## src/rtl/round_key_store_if.sv

```systemverilog
// Bus between the round key store, its host and the key expansion stage.
// The master side (host and expansion stage) drives keys, load, ks_rk and read requests.
// The slave side (the store) drives status, the expansion controls and rk_out.
interface round_key_store_if;
  logic [127:0] key_in;
  logic         load;
  logic         busy;
  logic         ready;
  logic [127:0] ks_key;
  logic [3:0]   ks_ctr;
  logic [127:0] ks_rk;
  logic [3:0]   rd_idx;
  logic         rd_rev;
  logic [127:0] rk_out;

  modport master (
    output key_in, load, ks_rk, rd_idx, rd_rev,
    input  busy, ready, ks_key, ks_ctr, rk_out
  );

  modport slave (
    input  key_in, load, ks_rk, rd_idx, rd_rev,
    output busy, ready, ks_key, ks_ctr, rk_out
  );
endinterface

```

## src/rtl/round_key_store.sv

```systemverilog
// AES-128 round key store.
// It steps the expansion stage's round counter and captures its registered output,
// one round key per cycle, into an 11-entry buffer. Once all keys are in the buffer,
// it serves them by index in forward order or reverse order with 1-cycle latency.
module round_key_store #(
  parameter int NR = 10
) (
  input  logic             clk,
  input  logic             rst_n,
  round_key_store_if.slave bus
);

  localparam int         DEPTH = NR + 1;
  localparam logic [3:0] LAST  = 4'(NR);

  typedef enum logic [1:0] {IDLE, EXPAND, READY} state_t;

  state_t       state, state_next;
  logic         load_acc;
  logic         issue;
  logic         cap_done;
  logic [3:0]   cnt;
  logic         cap_valid;
  logic [3:0]   cap_idx;
  logic [127:0] rk_buf [DEPTH];
  logic [3:0]   rd_sel;
  logic [127:0] rd_word;

  // A counter value is issued to the stage while expanding and cnt has not passed the last round.
  // Capture of the final round key marks completion.
  assign issue    = (state == EXPAND) && (cnt <= LAST);
  assign cap_done = cap_valid && (cap_idx == LAST);

  // State register.
  // NOTE: sequential state uses non-blocking assignments only, so every flop samples pre-edge values.
  always_ff @(posedge clk or negedge rst_n) begin
    if (!rst_n) state <= IDLE;
    else        state <= state_next;
  end

  // Next-state logic. A load is accepted only when no expansion is running.
  always_comb begin
    // NOTE: every output of this block gets a default first, so no path can infer a latch.
    state_next = state;
    load_acc   = 1'b0;
    case (state)
      IDLE, READY: begin
        if (bus.load) begin
          load_acc   = 1'b1;
          state_next = EXPAND;
        end
      end
      EXPAND:  if (cap_done) state_next = READY;
      default: state_next = IDLE;
    endcase
  end

  // Issue side: latch the key and step ks_ctr 0..10.
  // cap_valid/cap_idx delay the issue by one cycle to line up with the registered ks_rk.
  always_ff @(posedge clk or negedge rst_n) begin
    if (!rst_n) begin
      cnt        <= '0;
      cap_valid  <= 1'b0;
      cap_idx    <= '0;
      bus.ks_key <= '0;
      bus.ks_ctr <= '0;
    end else if (load_acc) begin
      cnt        <= '0;
      cap_valid  <= 1'b0;
      cap_idx    <= '0;
      bus.ks_key <= bus.key_in;
      bus.ks_ctr <= '0;
    end else begin
      cap_valid <= issue;
      cap_idx   <= cnt;
      if (issue) begin
        cnt        <= cnt + 4'd1;
        bus.ks_ctr <= (cnt < LAST) ? cnt + 4'd1 : 4'd0;
      end else begin
        bus.ks_ctr <= '0;
      end
    end
  end

  // Status flags, registered from the next state.
  always_ff @(posedge clk or negedge rst_n) begin
    if (!rst_n) begin
      bus.busy  <= 1'b0;
      bus.ready <= 1'b0;
    end else begin
      bus.busy  <= (state_next == EXPAND);
      bus.ready <= (state_next == READY);
    end
  end

  // Round key buffer, written from the expansion stage one cycle after each issue.
  always_ff @(posedge clk or negedge rst_n) begin
    if (!rst_n) begin
      // NOTE: the buffer is cleared on reset so that no key from before the reset
      // stays in the flops. This rules out a RAM macro here.
      for (int i = 0; i < DEPTH; i++) rk_buf[i] <= '0;
    end else if (cap_valid && (cap_idx <= LAST)) begin
      rk_buf[cap_idx] <= bus.ks_rk;
    end
  end

  // The read mux selects the forward entry or the reversed entry.
  // Out-of-range indices return zero.
  assign rd_sel  = bus.rd_rev ? (LAST - bus.rd_idx) : bus.rd_idx;
  assign rd_word = (bus.rd_idx <= LAST) ? rk_buf[rd_sel] : '0;

  // Registered read port. The output is zero unless all keys are valid.
  always_ff @(posedge clk or negedge rst_n) begin
    if (!rst_n) bus.rk_out <= '0;
    else        bus.rk_out <= bus.ready ? rd_word : '0;
  end

endmodule

```

## src/flat_wrapper.sv

```systemverilog
// flat-port wrapper written by rule: the top's interface ports become plain ports
module round_key_store_flat 
#(
  parameter int NR = 10
)
  (clk, rst_n, bus_key_in, bus_load, bus_ks_rk, bus_rd_idx, bus_rd_rev, bus_busy, bus_ready, bus_ks_key, bus_ks_ctr, bus_rk_out);
  round_key_store_if bus_i ();
  input  logic clk;
  input  logic rst_n;
  input wire logic [$bits(bus_i.key_in)-1:0] bus_key_in;
  input wire logic [$bits(bus_i.load)-1:0] bus_load;
  input wire logic [$bits(bus_i.ks_rk)-1:0] bus_ks_rk;
  input wire logic [$bits(bus_i.rd_idx)-1:0] bus_rd_idx;
  input wire logic [$bits(bus_i.rd_rev)-1:0] bus_rd_rev;
  output wire logic [$bits(bus_i.busy)-1:0] bus_busy;
  output wire logic [$bits(bus_i.ready)-1:0] bus_ready;
  output wire logic [$bits(bus_i.ks_key)-1:0] bus_ks_key;
  output wire logic [$bits(bus_i.ks_ctr)-1:0] bus_ks_ctr;
  output wire logic [$bits(bus_i.rk_out)-1:0] bus_rk_out;
  assign bus_i.key_in = bus_key_in;
  assign bus_i.load = bus_load;
  assign bus_i.ks_rk = bus_ks_rk;
  assign bus_i.rd_idx = bus_rd_idx;
  assign bus_i.rd_rev = bus_rd_rev;
  assign bus_busy = bus_i.busy;
  assign bus_ready = bus_i.ready;
  assign bus_ks_key = bus_i.ks_key;
  assign bus_ks_ctr = bus_i.ks_ctr;
  assign bus_rk_out = bus_i.rk_out;
  round_key_store #(.NR(NR)) u_core (.clk(clk), .rst_n(rst_n), .bus(bus_i));
endmodule
```

## config.mk

```make
export PLATFORM = ihp-sg13g2
export DESIGN_NAME = round_key_store_flat
export DESIGN_NICKNAME = d
export VERILOG_FILES = /design/src/rtl/round_key_store_if.sv /design/src/rtl/round_key_store.sv /design/src/flat_wrapper.sv
export SDC_FILE = /design/constraint.sdc
export NUM_CORES = 2
export LEC_CHECK = 0
export ABC_AREA = 1
export ABC_CLOCK_PERIOD_IN_PS = 1600
export BUFFER_PORTS_ARGS = -buffer_cell sg13g2_buf_2
export CORE_MARGIN = 30
export CORE_UTILIZATION = 60
export CTS_BUF_LIST = sg13g2_buf_4 sg13g2_buf_8
export DETAILED_ROUTE_END_ITERATION = 10
export GPL_ROUTABILITY_DRIVEN = 0
export PLACE_DENSITY = 0.83
export RECOVER_POWER = 100
export SLEW_MARGIN = 20
export SYNTH_ARGS = -nofsm -noshare
export SYNTH_HDL_FRONTEND = slang
export SYNTH_SLANG_ARGS = --single-unit
```

## constraint.sdc

```tcl
create_clock -name clk -period 1.6 [get_ports clk]
set_input_delay 0.08 -clock clk [delete_from_list [all_inputs] [get_ports clk]]
set_output_delay 0.08 -clock clk [all_outputs]
set_load 0.01 [all_outputs]
```

=== After elaboration in Yosys (flattened, before gate mapping) ===
Index checks and enable logic that the tools add are counted.

* Reductions and logical operators: 7
* Bitwise gates (word level): 2
* Add/subtract/negate cells: 2
* Order comparisons: 7
* Mux-type cells: 21
* Eq/ne operators: 5

{| class="wikitable"
|+ Operators by type and width
! kind !! number
|-
| bitwise mux 1408 bit || 1
|-
| 2-to-1 mux 128 bit || 5
|-
| binary-select mux 128 bit (select 4 bit) || 1
|-
| demux 128 bit (select 4 bit) || 1
|-
| 2-to-1 mux 4 bit || 7
|-
| less-or-equal comparator 4 bit, second input constant || 3
|-
| >= comparator 5 bit, second input constant || 2
|-
| NOT 4 -> 5 bit || 2
|-
| < comparator 5 x 1 -> 1 bit, second input constant || 1
|-
| adder 4 x 1 -> 4 bit, second input constant || 1
|-
| == test 2 x 1 -> 1 bit, second input constant || 2
|-
| == test 2 bit, second input constant || 2
|-
| == test 4 bit, second input constant || 1
|-
| logical AND 1 bit || 4
|-
| < comparator 4 bit, second input constant || 1
|-
| 2-to-1 mux 2 bit || 2
|-
| case mux 2 bit (2 select lines) || 1
|-
| subtractor 4 bit, first input constant || 1
|-
| 2-to-1 mux 1 bit || 3
|-
| logical NOT 2 bit || 1
|-
| nonzero test 2 bit || 1
|-
| OR reduction 2 bit || 1
|}

* Bits in registers: 1681
* Output and inout bits: 262
* Logic and storage cells: 64

=== Logic depth before layout (Yosys ltp) ===
* Word-level depth: 8
* Gate-level depth with buffers: 15
* Gate-level depth less buffers: 9

=== Worst setup path after synthesis ===
OpenSTA, ideal clock, no wires.

* Path type: input -> register
* From: input port bus_rd_idx[1]
* To: register u_core.bus.rk_out[37] (netlist name)
* Path buffers: 6
* Arrival time: 1006 ps
* Cell stages on the path: 15
* Slack: 468 ps
* Path through: buf_8 > inv_2 > buf_8 > nand2_2 > nand2_2 > buf_8 > nor2_2 > nor2b_2 > buf_8 > buf_16 > buf_16 > o21ai_1 > o21ai_1 > nand3_1 > a21oi_1

* Word-level cells in the longest chain between the ends: 8

{| class="wikitable"
|+ Ends and longest elaborated chain
! item !! RTL line !! text
|-
| from (decl) || flat_wrapper.sv:13 || <nowiki>input wire logic [$bits(bus_i.rd_idx)-1:0] bus_rd_idx;</nowiki>
|-
| subtractor 4 bit || round_key_store.sv:109 || <nowiki>assign rd_sel = bus.rd_rev ? (LAST - bus.rd_idx) : bus.rd_idx;</nowiki>
|-
| 2-to-1 mux 4 bit || round_key_store.sv:109 ||
|-
| NOT 4 -> 5 bit (not written as such) || round_key_store.sv:110 || <nowiki>assign rd_word = (bus.rd_idx <= LAST) ? rk_buf[rd_sel] : '0;</nowiki>
|-
| binary-select mux 128 bit (select 4 bit) || round_key_store.sv:110 ||
|-
| 2-to-1 mux 128 bit (not written as such) (2 in a row) || round_key_store.sv:110 ||
|-
| 2-to-1 mux 128 bit (*) || round_key_store.sv:110 ||
|-
| 2-to-1 mux 128 bit (*) || round_key_store.sv:115 || <nowiki>else bus.rk_out <= bus.ready ? rd_word : '0;</nowiki>
|}

Mark *: on every way between the ends. The rest lies on a longest branch, timed or not. The select of a mux whose other input is x is not followed.
A chain may end at the register's enable or synchronous reset.

=== Worst setup path in the final report ===
* From: input port bus_rd_idx[3]
* To: register u_core.bus.rk_out[8] (netlist name)

* Word-level cells in the longest chain between the ends: 8

{| class="wikitable"
|+ Ends and longest elaborated chain
! item !! RTL line
|-
| subtractor 4 bit || round_key_store.sv:109
|-
| 2-to-1 mux 4 bit || round_key_store.sv:109
|-
| NOT 4 -> 5 bit (not written as such) || round_key_store.sv:110
|-
| binary-select mux 128 bit (select 4 bit) || round_key_store.sv:110
|-
| 2-to-1 mux 128 bit (not written as such) (2 in a row) || round_key_store.sv:110
|-
| 2-to-1 mux 128 bit (*) || round_key_store.sv:110
|-
| 2-to-1 mux 128 bit (*) || round_key_store.sv:115
|}

Marks and branches as above.

==> reports/qor.txt <==
Status -> finished, violations left
Failing checks -> fanout limit, setup timing
DP HPWL -> 244,000 µm
CP max FO -> 8
Vias -> 69,600
Setup Slack @ Placement -> -234 ps
TritonCTS clock tree -> built
Worst Tran Pin Value -> 492 ps
Util after Layout -> 0.705
Ratio of cells with drive above 1 in the final layout -> 0.0935
Final setup fails -> 1
Max-fanout violation count -> 1
XOR/XNOR share of the synthesized area -> 0.000416
# fillers -> 10,100
CP startpoint -> bus_rd_idx[3]
CTS max path bufs -> 4
Area Growth Syn to Fin -> 16.8%
Core Region -> 231,000 µm²
Crit. End Element -> register
Fmax -> 623 MHz
Drc violations -> 0
Max VDD drop -> 36.2 mV
Synthesized net count -> 8,610
Number of global-route vias before repair -> 67,500
WL/cell -> 32.2 µm
CTS Buf Count -> 259
Sink Count -> 1,679
IO Port Bufs -> 525
Yosys reg bits -> 1,679
Skew final -> 15.3 ps
FF+latch area -> 82,300 µm²
DP Cell Count -> 9,861
CP required -> 1960 ps
Final WS setup -> -5.01 ps
CP Capture Point -> u_core.bus.rk_out[8]
Vias per cell -> 6.70
Slew HR -> 0.804
Tap Count -> 0
RR Startpoint -> u_core.cap_idx[2]
CP startpoint kind -> primary input
Tcrit/Tclk final -> 1.00
Max Cap Viol -> 0
Clk slew on worst S/H paths -> 30 ps
H-tree levels -> 5
Design Power -> 0.144 W
I/O pins -> 526
Multiplexer area fraction after synthesis -> 0.0166
Wirelength, routed -> 335,000 µm
Post-Synthesis Cells -> 8,346
Congestion Overflow GR -> 0
Die Ht -> 542 µm
Tmin final -> 1610 ps
R2R cell count -> 9
Post-Syn Area -> 140,000 µm²
DRT antenna net count -> 0
Unrepaired setup endpoints after global routing -> yes
Area of the multi-input gates -> 47,300 µm²
Die X -> 542 µm
First-pass GRT wire length -> 501,000 µm
Initial core utilization -> 0.604
HP Class -> primary input to register
Netlist cell types -> 26
Setup CP Type -> primary input to register
Yosys warnings -> 1
Synthesized-area fraction occupied by ao, oa, aoi and oai cells -> 0.186
Clock Latency Late Sink -> 510 ps
Initial DRC count -> 4,903
Row count -> 127
Average size of a mapped cell -> 16.7 µm²
Seq/Total Area, Yosys -> 0.589
Critical R2R Capture -> u_core.rk_buf[375]
Layout Cells excl Fill -> 10,400
Simple-gate share of the synthesized area -> 0.135
CTS root buffer -> buf_8
Initial antenna violation count -> 3
Die area -> 294,000 µm²
Gr usage total -> 0.141
Setup_tns -> -5.01 ps
PD cells -> 882 nW/µm²
Largest family of logic cells by synthesized area -> compound AO/OA/AOI/OAI gates
Drt first pass iters -> 5
Post-layout nets -> 10,600
Worst R2R Setup Slack -> 80 ps
Largest net degree at the start of global routing -> 17
CP arrival -> 1970 ps
Final Max Tran Viols -> 0
Pleak -> 5490 nW
Final hold vios -> 0
stage by stage:
stage / instance area (µm²) / hold WS [ps]
2_1_floorplan: 140000 / 177
3_5_place_dp: 153000 / 254
4_1_cts: 164000 / 20.8
5_1_grt: 163000 / 1.67
3_3_place_gp: 153000 / 251
6_report: 163000 / 125
synth_stat cells (all sizes together):
library cell	instances	area, µm²
a21o	131	1660
a21oi	642	5830
buf	677	7120
dfrbpq	1679	82300
inv	551	3010
mux2	128	2320
nand2	1557	11300
nand2b	129	1170
nand3	285	2590
nand3b	1	12.7
nor2	516	3750
nor2b	3	30.8
nor3	5	45.4
o21ai	2038	18500
xnor2	3	43.5
xor2	1	14.5
state kept, by name, indices dropped and copies added, names as in the netlist:
name and count:
u_core.bus.ks_ctr 4, u_core.bus.rk_out 128, u_core.rk_buf 1408, u_core.cnt 4, u_core.state 1, u_core.cap_idx 4
u_core.cap_valid 1, u_core.bus.ks_key 128, u_core.bus.ready 1
worst min-delay path by stage:
stage,endpoint,start,cells past startpoint,slack (ps)
finish,u_core.rk_buf[61],bus_ks_rk[61],4,120
global route,u_core.rk_buf[56],bus_ks_rk[56],4,2
CTS,u_core.rk_buf[55],bus_ks_rk[55],4,20
detailed placement,u_core.rk_buf[115],bus_ks_rk[115],3,250
global placement,u_core.rk_buf[83],bus_ks_rk[83],3,250
floorplan,u_core.bus.ks_ctr[0],rst_n,0,180
per-layer routing:
| layer | wire length [µm] | global-route usage |
|---|---|---|
| Metal5 | 340 | 0.000182 |
| Metal4 | 24300 | 0.0129 |
| Metal3 | 142000 | 0.214 |
| Metal2 | 169000 | 0.352 |
timing repair:
item	in CTS	in global routing
hold buffers	258	1
setup buffers	3	0
endpoints found under the setup margin	121	24
hold endpoints to repair	1305	1
cloned	0	0
gates resized for setup	1	8
placed cells by master (no fill, tap or decap), drive strengths merged:
master       Yosys  layout
nand2b         129     129
nand2         1557    1557
o21ai         2038    2038
xnor2            3       3
a21o           131     131
inv            551     552
mux2           128     128
buf            677    2467
xor2             1       1
antennanp        0       2
dlygate4sd3      0     259
nand3          285     285
nor2           516     516
nor2b            3       3
a21oi          642     642
nor3             5       5
dfrbpq        1679    1679
nand3b           1       1
layout make-up:
cell class | instances | share of cell area
clock buffer | 273 | 0.0395
clock inverter | 1 | 0.0000334
timing repair buffer | 2453 | 0.148
inverter | 551 | 0.0184
antenna | 2 | 0.0000668
sequential | 1679 | 0.504
multi-input combinational | 5439 | 0.290
logic make-up (layout without fill, tap and decap cells):
kind of cell | Yosys count | in the layout
AND/OR/NAND/NOR | 2496 | 2496
multiplexers | 128 | 128
flip-flops | 1679 | 1679
buffers and inverters | 1228 | 3278
other | 0 | 2
AO/OA/AOI/OAI | 2811 | 2811
XOR/XNOR | 4 | 4
critical path, stage by stage:
cell and delay, ps:
dlygate4sd3_1 360, buf_2 80, xor2_1 130, buf_1 300, inv_1 100, buf_1 260, buf_16 160, buf_4 100
nor2_1 90, nand2b_1 160, a21oi_1 130
power breakdown:
group | switching (W) | internal [W] | total [W]
Clock | 0.0107 | 0.0126 | 0.0232
Sequential | 0.00690 | 0.0835 | 0.0904
Combinational | 0.0180 | 0.0122 | 0.0303
Total | 0.0356 | 0.108 | 0.144
Power figures use the tool's default switching activity.
